<file path="config.mk">
export PLATFORM = asap7
export DESIGN_NAME = rls_sequencer
export DESIGN_NICKNAME = d
export VERILOG_FILES = /design/src/rtl/rls_sequencer.sv
export SDC_FILE = /design/constraint.sdc
export NUM_CORES = 1
export LEC_CHECK = 0
export BUFFER_PORTS_ARGS = -buffer_cell BUFx4_ASAP7_75t_R
export CORE_ASPECT_RATIO = 2
export CORE_MARGIN = 1
export CORE_UTILIZATION = 42
export CORNER = BC
export DETAILED_ROUTE_END_ITERATION = 8
export HOLD_SLACK_MARGIN = 12.0
export SYNTH_ARGS = -nofsm -noshare
export SYNTH_HDL_FRONTEND = slang
export SYNTH_SLANG_ARGS = --single-unit
</file>
<file path="constraint.sdc">
# times in ps, capacitances in fF
create_clock -name clk -period 420 [get_ports clk]
set_input_delay 84 -clock clk [delete_from_list [all_inputs] [get_ports clk]]
set_output_delay 84 -clock clk [all_outputs]
set_load 1 [all_outputs]
</file>
<file path="src/rtl/rls_sequencer.sv">
// rls_sequencer: control sequencer for a block-based RLS adaptive filter.
// Each block clears the datapath and then runs M iterations. One iteration is
// a coefficient load, an N-beat S computation, a wait for a measurement, an
// R update and an N-beat X update. After the last iteration the block counter
// advances and N coefficient beats are written out through a ready-qualified
// sink. The run ends after B blocks; B = 0 means the run never ends.
//
// Ports:
//   clk, reset           clock; asynchronous active-low reset
//   start_i, abort_i     begin a run from IDLE/DONE; synchronous abort to IDLE
//   meas_valid_i/ready_o measurement handshake, accepted only in WAITM
//   wr_ready_i           coefficient sink can accept a beat
//   load_o .. write_o    datapath strobes, decoded from state and beat counter
//   busy_o, final_o      run active / run complete
//   iterations_o         iteration count within the current block
//   blocks_o             number of completed blocks
module rls_sequencer #(
    parameter int N  = 16,
    parameter int M  = 20,
    parameter int B  = 1024,
    parameter int CW = 32
) (
    input  logic          clk,
    input  logic          reset,
    input  logic          start_i,
    input  logic          abort_i,
    input  logic          meas_valid_i,
    output logic          meas_ready_o,
    input  logic          wr_ready_i,
    output logic          load_o,
    output logic          loadx_o,
    output logic          clears_o,
    output logic          clear_o,
    output logic          sha_o,
    output logic          shx0_o,
    output logic          s1_o,
    output logic          s2_o,
    output logic          enmult_o,
    output logic          enadder_o,
    output logic          ens_o,
    output logic          shx_o,
    output logic          shk_o,
    output logic          encounter_o,
    output logic          write_o,
    output logic          busy_o,
    output logic          final_o,
    output logic [CW-1:0] iterations_o,
    output logic [CW-1:0] blocks_o
);

    localparam logic [3:0] IDLE     = 4'd0;
    localparam logic [3:0] NEWSYS   = 4'd1;
    localparam logic [3:0] NEWIT    = 4'd2;
    localparam logic [3:0] CALCS    = 4'd3;
    localparam logic [3:0] WAITM    = 4'd4;
    localparam logic [3:0] CALCR    = 4'd5;
    localparam logic [3:0] CALCX    = 4'd6;
    localparam logic [3:0] COUNTSYS = 4'd7;
    localparam logic [3:0] SAVEX    = 4'd8;
    localparam logic [3:0] DONE     = 4'd9;

    // Beat counter is sized from N alone so a narrow CW cannot truncate it.
    localparam int          BW      = $clog2(N + 1);
    localparam logic [BW-1:0] LAST  = BW'(N - 1);
    localparam logic [CW-1:0] M_C   = CW'(M);
    localparam logic [CW-1:0] B_C   = CW'(B);

    logic [3:0]    state_q, state_d;
    logic [BW-1:0] beat_q, beat_d;
    logic [CW-1:0] iter_q, iter_d;
    logic [CW-1:0] blk_q, blk_d;
    logic          beat_last;

    assign beat_last = (beat_q == LAST);

    always_comb begin
        state_d = state_q;
        beat_d  = beat_q;
        iter_d  = iter_q;
        blk_d   = blk_q;
        if (abort_i) begin
            state_d = IDLE;
            beat_d  = '0;
            iter_d  = '0;
            blk_d   = '0;
        end else begin
            case (state_q)
                IDLE, DONE: if (start_i) begin
                    state_d = NEWSYS;
                    blk_d   = '0;
                end
                NEWSYS: begin
                    state_d = NEWIT;
                    iter_d  = '0;
                end
                NEWIT: begin
                    state_d = CALCS;
                    beat_d  = '0;
                end
                CALCS: begin
                    if (beat_last) begin
                        state_d = WAITM;
                        beat_d  = '0;
                    end else begin
                        beat_d = beat_q + BW'(1);
                    end
                end
                WAITM: if (meas_valid_i) state_d = CALCR;
                CALCR: begin
                    state_d = CALCX;
                    beat_d  = '0;
                    iter_d  = iter_q + CW'(1);
                end
                CALCX: begin
                    if (beat_last) begin
                        state_d = (iter_q == M_C) ? COUNTSYS : NEWIT;
                        beat_d  = '0;
                    end else begin
                        beat_d = beat_q + BW'(1);
                    end
                end
                COUNTSYS: begin
                    state_d = SAVEX;
                    beat_d  = '0;
                    blk_d   = blk_q + CW'(1);
                end
                SAVEX: if (wr_ready_i) begin
                    // Only accepted beats advance; a stalled sink holds the beat.
                    if (beat_last) begin
                        beat_d  = '0;
                        state_d = (B != 0 && blk_q == B_C) ? DONE : NEWSYS;
                    end else begin
                        beat_d = beat_q + BW'(1);
                    end
                end
                default: state_d = IDLE;
            endcase
        end
    end

    always_ff @(posedge clk or negedge reset) begin
        if (!reset) begin
            state_q <= IDLE;
            beat_q  <= '0;
            iter_q  <= '0;
            blk_q   <= '0;
        end else begin
            state_q <= state_d;
            beat_q  <= beat_d;
            iter_q  <= iter_d;
            blk_q   <= blk_d;
        end
    end

    always_comb begin
        load_o       = 1'b0;
        loadx_o      = 1'b0;
        clears_o     = 1'b0;
        clear_o      = 1'b0;
        sha_o        = 1'b0;
        shx0_o       = 1'b0;
        s1_o         = 1'b0;
        s2_o         = 1'b0;
        enmult_o     = 1'b0;
        enadder_o    = 1'b0;
        ens_o        = 1'b0;
        shx_o        = 1'b0;
        shk_o        = 1'b0;
        encounter_o  = 1'b0;
        write_o      = 1'b0;
        meas_ready_o = 1'b0;
        busy_o       = (state_q != IDLE) && (state_q != DONE);
        final_o      = (state_q == DONE);
        case (state_q)
            NEWSYS: clear_o = 1'b1;
            NEWIT: begin
                load_o   = 1'b1;
                loadx_o  = 1'b1;
                clears_o = 1'b1;
            end
            CALCS: begin
                sha_o     = 1'b1;
                shx0_o    = 1'b1;
                enmult_o  = 1'b1;
                enadder_o = 1'b1;
                ens_o     = 1'b1;
            end
            WAITM: meas_ready_o = 1'b1;
            CALCR: begin
                shx0_o      = 1'b1;
                encounter_o = 1'b1;
            end
            CALCX: begin
                s1_o     = 1'b1;
                s2_o     = 1'b1;
                shx_o    = 1'b1;
                shx0_o   = 1'b1;
                enmult_o = 1'b1;
                shk_o    = !beat_last;   // K shifts on all but the final beat
            end
            SAVEX: begin
                write_o = 1'b1;
                shx_o   = wr_ready_i;
            end
            default: ;
        endcase
    end

    assign iterations_o = iter_q;
    assign blocks_o     = blk_q;

endmodule

</file>
==> flow_summary.toml, run 1 <==
[critical_path]
end_kind = "output port"
critical_path_peak_fanout = 12
required_ps = 336
path_class = "register to output port"
cp-start-kind = "register"
worstPathArrival_ps = 261

[clock_network]
cts_tree = "built"
cts_setup_buffers = 0
max-clock-path-buffers = 2
cts_resized = 0
h-tree-depth = 3
cts_made_buffers = 9
postCtsHoldBufs = 0
clock-sinks = 73
clk_pin_slew_ps = 19
insertion_delay_ps = 48
root_buffer = "BUFx4"

[sta]
period_needed_ps = 345
fmax_mhz = 2900
report.final.slew_viol_count = 0
tightest_slew_ps = 149
hold_slack_ps = 47.2
rsz0062_at_grt = "false"
slew_headroom_pct = 53.4
hold_viol_final = 0
period_share_pct = 82.1
setup_viol = 0
fin_setup_tns_ps = 0
fin_skew_ps = 3.71

[power]
p_int_w = 0.000312
p_seq_share_pct = 35.1
combPwrFrac_pct = 36.6
leakagePower_nw = 44.2
powerDensity_mw_per_mm2 = 6530
ir_drop_v = 0.00201
netSwitchingPower_w = 0.000228
clkPwrFrac_pct = 28.3
switching_share_pct = 42.2

[placement]
dp_hpwl_mm = 1.23
io_buffers = 87
gp_congestion = 0.548
place_inst = 771
postPlaceCellArea_um2 = 81.3

[die]
rows = 66
start_util_pct = 42.8
die_w_um = 11.0
die_area_um2 = 221
num_io_pins = 88
chipHeight_um = 20.0
core_area_um2 = 160

[routing]
vias = 5176
viasPerCell = 6.59
drc_errors = 0
firstDrtPassIters = 5
ant_nets = 0
wl_per_cell_um = 2.05
routed_wl_mm = 1.61
drtIter0Drc = 124

[synthesis]
synthDistinctLibCells = 33
synth-seq-area-share_pct = 40.5
netlist_area_um2 = 68.4
synth_flop_cell = "DFFASRHQNx1"
synth_seq_cells = 73
async_flop_share_pct = 100
yosysWarnings = 1
postSynthCellCount = 517
syn-mean-instance-area_um2 = 0.132

[run]
drv_cap = 0

[global_route]
first_global_vias = 4891
grt_start_max_net_pins = 74
overflow = 0
grt_pass1_wl_mm = 2.53
track_usage_pct = 8.96

[layout]
final_util_pct = 51.7
antenna_cells = 0
nets = 656
layout_common_cells = "96 x BUFx4, 76 x INVx1, 73 x DFFASRHQNx1, 73 x TIEHIx1, 45 x OR3x1"
final_layout_size_suffix_gt1_share_pct = 31.9
final_common_cell = "BUFx4"
syn_to_final_growth_pct = 20.9
final_area_um2 = 82.6
fin_cells = 785
fillers = 903

[status]
status = "finished clean"

[worst_hold_path]
min_path_type = "register to register"
critical path, cell delays in order, from the launching register on:
cell	delay, ps
DFFASRHQNx1	73
INVx1	36
OR4x1	46
INVx2	20
OR2x2	18
BUFx4	17
synthesized netlist by cell type, types with 2 or more instances:
cell,number,share of area [%]
BUFx2,31,3.3
AO21x1,14,1.8
NAND2x1,10,1.3
INVx1,76,4.9
INVx2,2,0.17
XNOR2x2,32,7.5
BUFx3,5,0.64
OAI21x1,17,2.9
AND5x1,9,1.5
OAI22x1,2,0.43
AND2x2,39,5.0
OR4x1,39,5.8
OR3x2,3,0.45
OR3x1,45,5.8
OR2x2,17,2.2
XNOR2x1,4,1.0
AO32x1,2,0.34
AND4x1,17,2.5
OR5x1,12,2.0
OA21x2,6,0.90
AND3x1,30,3.8
AOI21x1,4,0.68
OA211x2,3,0.51
DFFASRHQNx1,73,40
NOR2x1,15,1.9
BUFx6f,2,0.43
AND3x2,2,0.30
final timing paths:
kind                            start  depth (start not counted)  slack [ps]         endpoint
setup reg to reg           state_q[3]                          7         124       state_q[1]
hold reg to reg             beat_q[4]                          2          47        beat_q[4]
hold / removal              beat_q[4]                          2          47        beat_q[4]
max in group asynchronous       reset                          1         326     blocks_o[17]
setup / recovery           state_q[3]                          5          75         enmult_o
min in group asynchronous       reset                          1          58  iterations_o[9]
power by group through the flow:
stage | sequential (W) | clock (W) | combinational, W
finish | 0.000190 | 0.000153 | 0.000197
detailed placement | 0.000194 | 0 | 0.000197
global placement | 0.000194 | 0 | 0.000197
floorplan | 0.000171 | 0 | 0.000184
CTS | 0.000190 | 0.000156 | 0.000198
global route | 0.000191 | 0.000164 | 0.000207
flip-flops by register name, indices dropped and copies added, names as in the netlist:
name / count
beat_q: 5
blocks_o: 32
iterations_o: 32
state_q: 4
metal layers:
layer | global-route usage (%) | wire length (um) | up-vias
M6 | 0 | 0 | 0
M7 | 0 | 0 | -
M5 | 2.99 | 55 | 2
M4 | 2.32 | 103 | 58
M2 | 16.3 | 503 | 2907
M3 | 21.3 | 943 | 268
M1 | - | - | 1941
stage by stage:
| step | setup slack (ps) | power [W] |
|---|---|---|
| final | 75.0 | 0.000540 |
| after global routing | 61.5 | 0.000562 |
| after CTS | 73.0 | 0.000544 |
| after detailed placement | 104 | 0.000391 |
| after global placement | 106 | 0.000391 |
| after floorplan | 178 | 0.000354 |
cell families (layout without fill, tap and decap cells):
group                  after synthesis  in the layout  synth area share [%]
other                                1             73                0.0640
flip-flops                          73             73                  40.5
AND/OR/NAND/NOR                    238            238                  32.7
XOR/XNOR                            37             37                  8.77
AO/OA/AOI/OAI                       52             52                  8.64
buffers and inverters              116            180                  9.40
final cells by class:
class,instances,area (um^2),area share [%]
clock inverters,3,0.233,0.282
tie cells,73,3.19,3.86
inverters,78,3.44,4.16
flip-flops and latches,73,27.7,33.5
repair buffers,88,8.97,10.9
multi-input cells,327,34.2,41.4
clock buffers,11,1.06,1.29
well taps,132,3.85,4.66
(Power assumes the default switching activity.)
==> run 2, diff against run 1 <==
--- a/config.mk
+++ b/config.mk
@@ -5,6 +5,7 @@
 export SDC_FILE = /design/constraint.sdc
 export NUM_CORES = 1
 export LEC_CHECK = 0
+export ABC_AREA = 1
 export BUFFER_PORTS_ARGS = -buffer_cell BUFx4_ASAP7_75t_R
 export CORE_ASPECT_RATIO = 2
 export CORE_MARGIN = 1
==> constraint.sdc (replaced) <==
# times in ps, capacitances in fF
create_clock -name clk -period 350 [get_ports clk]
set_input_delay 70 -clock clk [delete_from_list [all_inputs] [get_ports clk]]
set_output_delay 70 -clock clk [all_outputs]
set_load 1 [all_outputs]
==> flow_summary.toml, run 2 <==
[synthesis]
async_flop_share_pct = 100
synth_flop_cell = "DFFASRHQNx1"
syn-mean-instance-area_um2 = 0.122
postSynthCellCount = 757
synth_seq_cells = 73
synthTopCellsByArea = "DFFASRHQNx1 30%, NAND2x1 14%, NOR2x1 13%"
synthDistinctLibCells = 31
synth_top_cells_by_count = "144 x NAND2x1, 132 x NOR2x1, 96 x INVx1, 73 x DFFASRHQNx1, 62 x OAI21x1"
netlist_area_um2 = 92.4
synth_area_leader_cell = "DFFASRHQNx1"
synth_most_common_cell = "NAND2x1"
yosysWarnings = 1
yosysTopAreaCellShare_pct = 30.0
synth-seq-area-share_pct = 30.0

[critical_path]
required_ps = 280
critical_path_peak_fanout = 6
rrSetupSlack_ps = 86
slowest_delay_ps = 54
worstPathArrival_ps = 220
reg2reg_from = "state_q[1]"
rr_worst_depth = 6
critPathTopFamily = "flip-flops"
end_kind = "output port"
path_buf_inv = 3
path_class = "register to output port"
crit_slowest_cell = "DFFASRHQNx1"
path_cells = "INVx3, NOR2x2, NAND2x1, INVx2, AO21x1, BUFx4"
reg2reg_to = "blocks_o[4]"
cp-start-kind = "register"

[routing]
drc_errors = 0
wl_per_cell_um = 2.31
drtIter0Drc = 48
viasPerCell = 6.24
m4WireLength_um = 130
vias = 6518
routed_wl_mm = 2.41
route.m3.wl_mm = 1.57
firstDrtPassIters = 2
wl_m2_um = 646
ant_nets = 0

[power]
powerDensity_mw_per_mm2 = 6710
leakagePower_nw = 54.2
ir_drop_v = 0.00281

[die]
start_util_pct = 42.6
chipHeight_um = 23.0
core_area_um2 = 217
die_w_um = 12.5
die_area_um2 = 287
num_io_pins = 88
rows = 77

[placement]
gp_congestion = 0.556
dp_hpwl_mm = 2.03
io_buffers = 87
postPlaceCellArea_um2 = 106

[sta]
slew_headroom_pct = 40.5
fmax_mhz = 3450
tightest_slew_ps = 190
fin_skew_ps = 3.13
report.final.slew_viol_count = 0
period_needed_ps = 290
rsz0062_at_grt = "false"
hold_viol_final = 0
period_share_pct = 82.9
setup_viol = 0
fin_setup_tns_ps = 0

[layout]
final_layout_size_suffix_gt1_share_pct = 23.1
fillers = 1213
layout_common_cells = "144 x NAND2x1, 132 x NOR2x1, 96 x INVx1, 96 x BUFx4"
antenna_cells = 0
syn_to_final_growth_pct = 15.9
final_area_um2 = 107
nets = 892
final_util_pct = 49.4
final_common_cell = "NAND2x1"

[global_route]
first_global_vias = 6432
grt_start_max_net_pins = 74
track_usage_pct = 10.5
grt_pass1_wl_mm = 3.61
overflow = 0

[clock_network]
clk_pin_slew_ps = 18
clock-sinks = 73
h-tree-depth = 3
max-clock-path-buffers = 2
cts_resized = 0
postCtsHoldBufs = 0
cts_tree = "built"
insertion_delay_ps = 50
cts_setup_buffers = 0
cts_made_buffers = 9
root_buffer = "BUFx4"

[status]
status = "finished clean"

[worst_hold_path]
min_path_type = "input port to asynchronous set/reset pin"

[run]
drv_cap = 0
==> run 2: routing by layer <==
layer	share of wire, %	up-vias	global-route usage [%]
M7	0	-	0
M6	0	0	0
M5	2.9	0	2.99
M4	5.4	51	2.34
M3	65	250	28.3
M2	27	3692	15.9
M1	-	2525	-
==> run 2: worst reg2reg max path: cells and delay by family (launching register included) <==
kind | cells | stage delay [ps]
and+or+nand+nor | 4 | 138
buffers and inverters | 1 | 11
AOI/OAI and AO/OA | 1 | 41
DFF | 1 | 62
==> run 2: stage by stage <==
step	cells	hold slack (ps)	setup slack (ps)	total power [W]
floorplan	829	41.7	142	0.000456
global placement	1029	42.9	78.4	0.000507
detailed placement	1029	43.6	76.6	0.000510
CTS	1044	38.0	56.2	0.000724
global route	1044	36.9	49.0	0.000745
finish	1044	33.0	59.8	0.000719
==> run 2: where the power goes <==
| group | total (W) | leakage (nW) | switching (W) | internal, W |
|---|---|---|---|---|
| clock | 0.000215 | 1.20 | 0.000124 | 0.0000912 |
| sequential | 0.000208 | 7.28 | 0.0000172 | 0.000191 |
| combinational | 0.000296 | 45.7 | 0.000198 | 0.0000978 |
==> run 2: how the worst max path moves through the flow <==
| stage | from | to | slack, ps | cells after the start |
|---|---|---|---|---|
| global placement | abort_i | blocks_o[24] | 78 | 5 |
| finish | state_q[3] | shx_o | 60 | 6 |
| global route | state_q[3] | shx_o | 49 | 6 |
| detailed placement | abort_i | blocks_o[24] | 77 | 5 |
| CTS | state_q[3] | shx_o | 56 | 6 |
| floorplan | state_q[1] | shx_o | 142 | 4 |
==> run 2: kinds of logic after synthesis <==
group,Yosys count,synth area share [%]
other,1,0.0474
DFF,73,30.0
xor gates and xnor gates,31,5.38
and+or+nand+nor,377,39.3
AOI/OAI and AO/OA,124,16.1
buffers and inverters,151,9.25
==> run 2: final cells by class <==
type	instances	area [um^2]	share of cell area, %
inverter	106	4.84	4.52
clock inverter	4	0.335	0.313
timing repair buffer	91	9.23	8.62
tap	154	4.49	4.19
tie	73	3.19	2.98
sequential	73	27.7	25.8
multi-input combinational	532	56.1	52.4
clock buffer	11	1.22	1.14
==> run 3, diff against run 2 <==
==> constraint.sdc (replaced) <==
# times in ps, capacitances in fF
create_clock -name clk -period 290 [get_ports clk]
set_input_delay 58 -clock clk [delete_from_list [all_inputs] [get_ports clk]]
set_output_delay 58 -clock clk [all_outputs]
set_load 1 [all_outputs]
==> flow_summary.toml, run 3 (synthesized netlist as in run 2, its figures left out) <==
[placement]
dp_hpwl_mm = 2.02
io_buffers = 87
postPlaceCellArea_um2 = 106
gp_congestion = 0.575

[status]
status = "finished clean"

[layout]
antenna_cells = 0
final_layout_size_suffix_gt1_share_pct = 23.6
layout_common_cells = "143 x NAND2x1, 132 x NOR2x1, 96 x INVx1, 96 x BUFx4"
fillers = 1239
final_area_um2 = 108
syn_to_final_growth_pct = 16.6
nets = 895
final_common_cell = "NAND2x1"

[critical_path]
rrSetupSlack_ps = 58
critical_path_peak_fanout = 6
cp-start-kind = "register"
cp-startpoint = "state_q[1]"
end_kind = "output port"
crit_slowest_cell = "DFFASRHQNx1"
required_ps = 232
worstPathArrival_ps = 219
reg2reg_from = "state_q[1]"
rr_worst_depth = 5
path_cells = "AND2x2, NAND2x1, INVx1, AO21x1, BUFx4"
reg2reg_to = "blocks_o[17]"
slowest_delay_ps = 62
path_class = "register to output port"

[global_route]
busiest_layer = "M3"
grt_start_max_net_pins = 74
overflow = 0
use_m4_pct = 2.50
grt.m2_usage_pct = 16.1
track_usage_pct = 10.6
grt_pass1_wl_mm = 3.62
first_global_vias = 6438
use_m3_pct = 28.1

[power]
switching_share_pct = 45.4
combPwrFrac_pct = 40.0
p_seq_share_pct = 27.4
p_int_w = 0.000498
leakagePower_nw = 54.9
ir_drop_v = 0.00317
netSwitchingPower_w = 0.000414
clkPwrFrac_pct = 32.5
powerDensity_mw_per_mm2 = 8460

[sta]
fin_setup_tns_ps = 0
report.final.slew_viol_count = 0
fin_skew_ps = 3.79
slew_headroom_pct = 36.7
fmax_mhz = 3610
tightest_slew_ps = 203
period_share_pct = 95.5
rsz0062_at_grt = "false"
period_needed_ps = 277
hold_viol_final = 0
setup_viol = 0

[die]
die_w_um = 12.5
num_io_pins = 88
start_util_pct = 42.6
rows = 77
core_area_um2 = 217
die_area_um2 = 287
chipHeight_um = 23.0

[run]
drv_cap = 0

[routing]
vias = 6612
ant_nets = 0
drtIter0Drc = 92
routed_wl_mm = 2.43
firstDrtPassIters = 4
wl_per_cell_um = 2.32
viasPerCell = 6.31
drc_errors = 0

[clock_network]
root_buffer = "BUFx4"
clock-sinks = 73
cts_tree = "built"
cts_made_buffers = 9
h-tree-depth = 3
max-clock-path-buffers = 2
postCtsHoldBufs = 0
insertion_delay_ps = 50
clk_pin_slew_ps = 19

[worst_hold_path]
min_path_type = "input port to asynchronous set/reset pin"
==> run 3: cell count changes in the layout (fill, tap and decap cells not counted) <==
cell	previous run	this run
NAND2x1	144	143
INVx3	6	5
BUFx8	0	1
NAND2x2	7	8
INVx4	1	2
BUFx3	4	7
INVx5	1	0
BUFx12	1	2
==> run 3: worst max-delay path by stage <==
| stage | cells past startpoint | endpoint |
|---|---|---|
| 2_1_floorplan | 4 | shx_o |
| 3_3_place_gp | 6 | blocks_o[17] |
| 3_5_place_dp | 6 | blocks_o[17] |
| 4_1_cts | 6 | shx_o |
| 5_1_grt | 6 | shx_o |
| 6_report | 5 | shx_o |
==> run 3: layer usage <==
metal | routed length, um | up-vias | part of all wire, %
M3 | 1570 | 261 | 64
M2 | 649 | 3773 | 27
M4 | 152 | 46 | 6.2
M7 | 0 | - | 0
M5 | 63 | 0 | 2.6
M6 | 0 | 0 | 0
M1 | - | 2532 | -
==> run 3: stage by stage <==
stage | hold WS [ps] | cells | setup WS, ps | utilization [%] | power, W
after floorplan | 41.1 | 829 | 94.2 | - | 0.000551
after global placement | 43.0 | 1032 | 54.5 | 48.8 | 0.000620
after detailed placement | 43.8 | 1032 | 53.1 | 48.8 | 0.000623
after CTS | 25.9 | 1048 | 6.73 | 49.7 | 0.000916
after global routing | 20.2 | 1048 | 1.96 | 49.7 | 0.000942
final | 21.3 | 1048 | 13.2 | 49.7 | 0.000912
==> run 3: layout make-up <==
| class | count | area, um^2 | area share, % |
|---|---|---|---|
| clock buffer | 13 | 1.63 | 1.52 |
| multi-input combinational | 532 | 56.1 | 52.1 |
| inverter | 106 | 4.84 | 4.49 |
| timing repair buffer | 94 | 9.49 | 8.81 |
| sequential | 73 | 27.7 | 25.7 |
| tie | 73 | 3.19 | 2.96 |
| clock inverter | 3 | 0.248 | 0.230 |
| tap | 154 | 4.49 | 4.17 |
==> run 3: worst max-delay path: cells and delay by family, from the launching register on <==
kind | cells | cell delay, ps
simple gates | 2 | 50
buf+inv | 2 | 36
flops | 1 | 62
compound gates | 1 | 19
==> run 3: power by group through the flow <==
stage / combinational (W) / clock, W / sequential (W)
floorplan: 0.000295 / 0 / 0.000256
global placement: 0.000363 / 0 / 0.000257
detailed placement: 0.000366 / 0 / 0.000257
CTS: 0.000367 / 0.000299 / 0.000251
global route: 0.000381 / 0.000310 / 0.000251
finish: 0.000365 / 0.000297 / 0.000250
==> run 3: what timing repair did <==
item | CTS | global route
setup endpoints to repair | 0 | 1
setup buffers | 0 | 0
gates resized for setup | 0 | 1
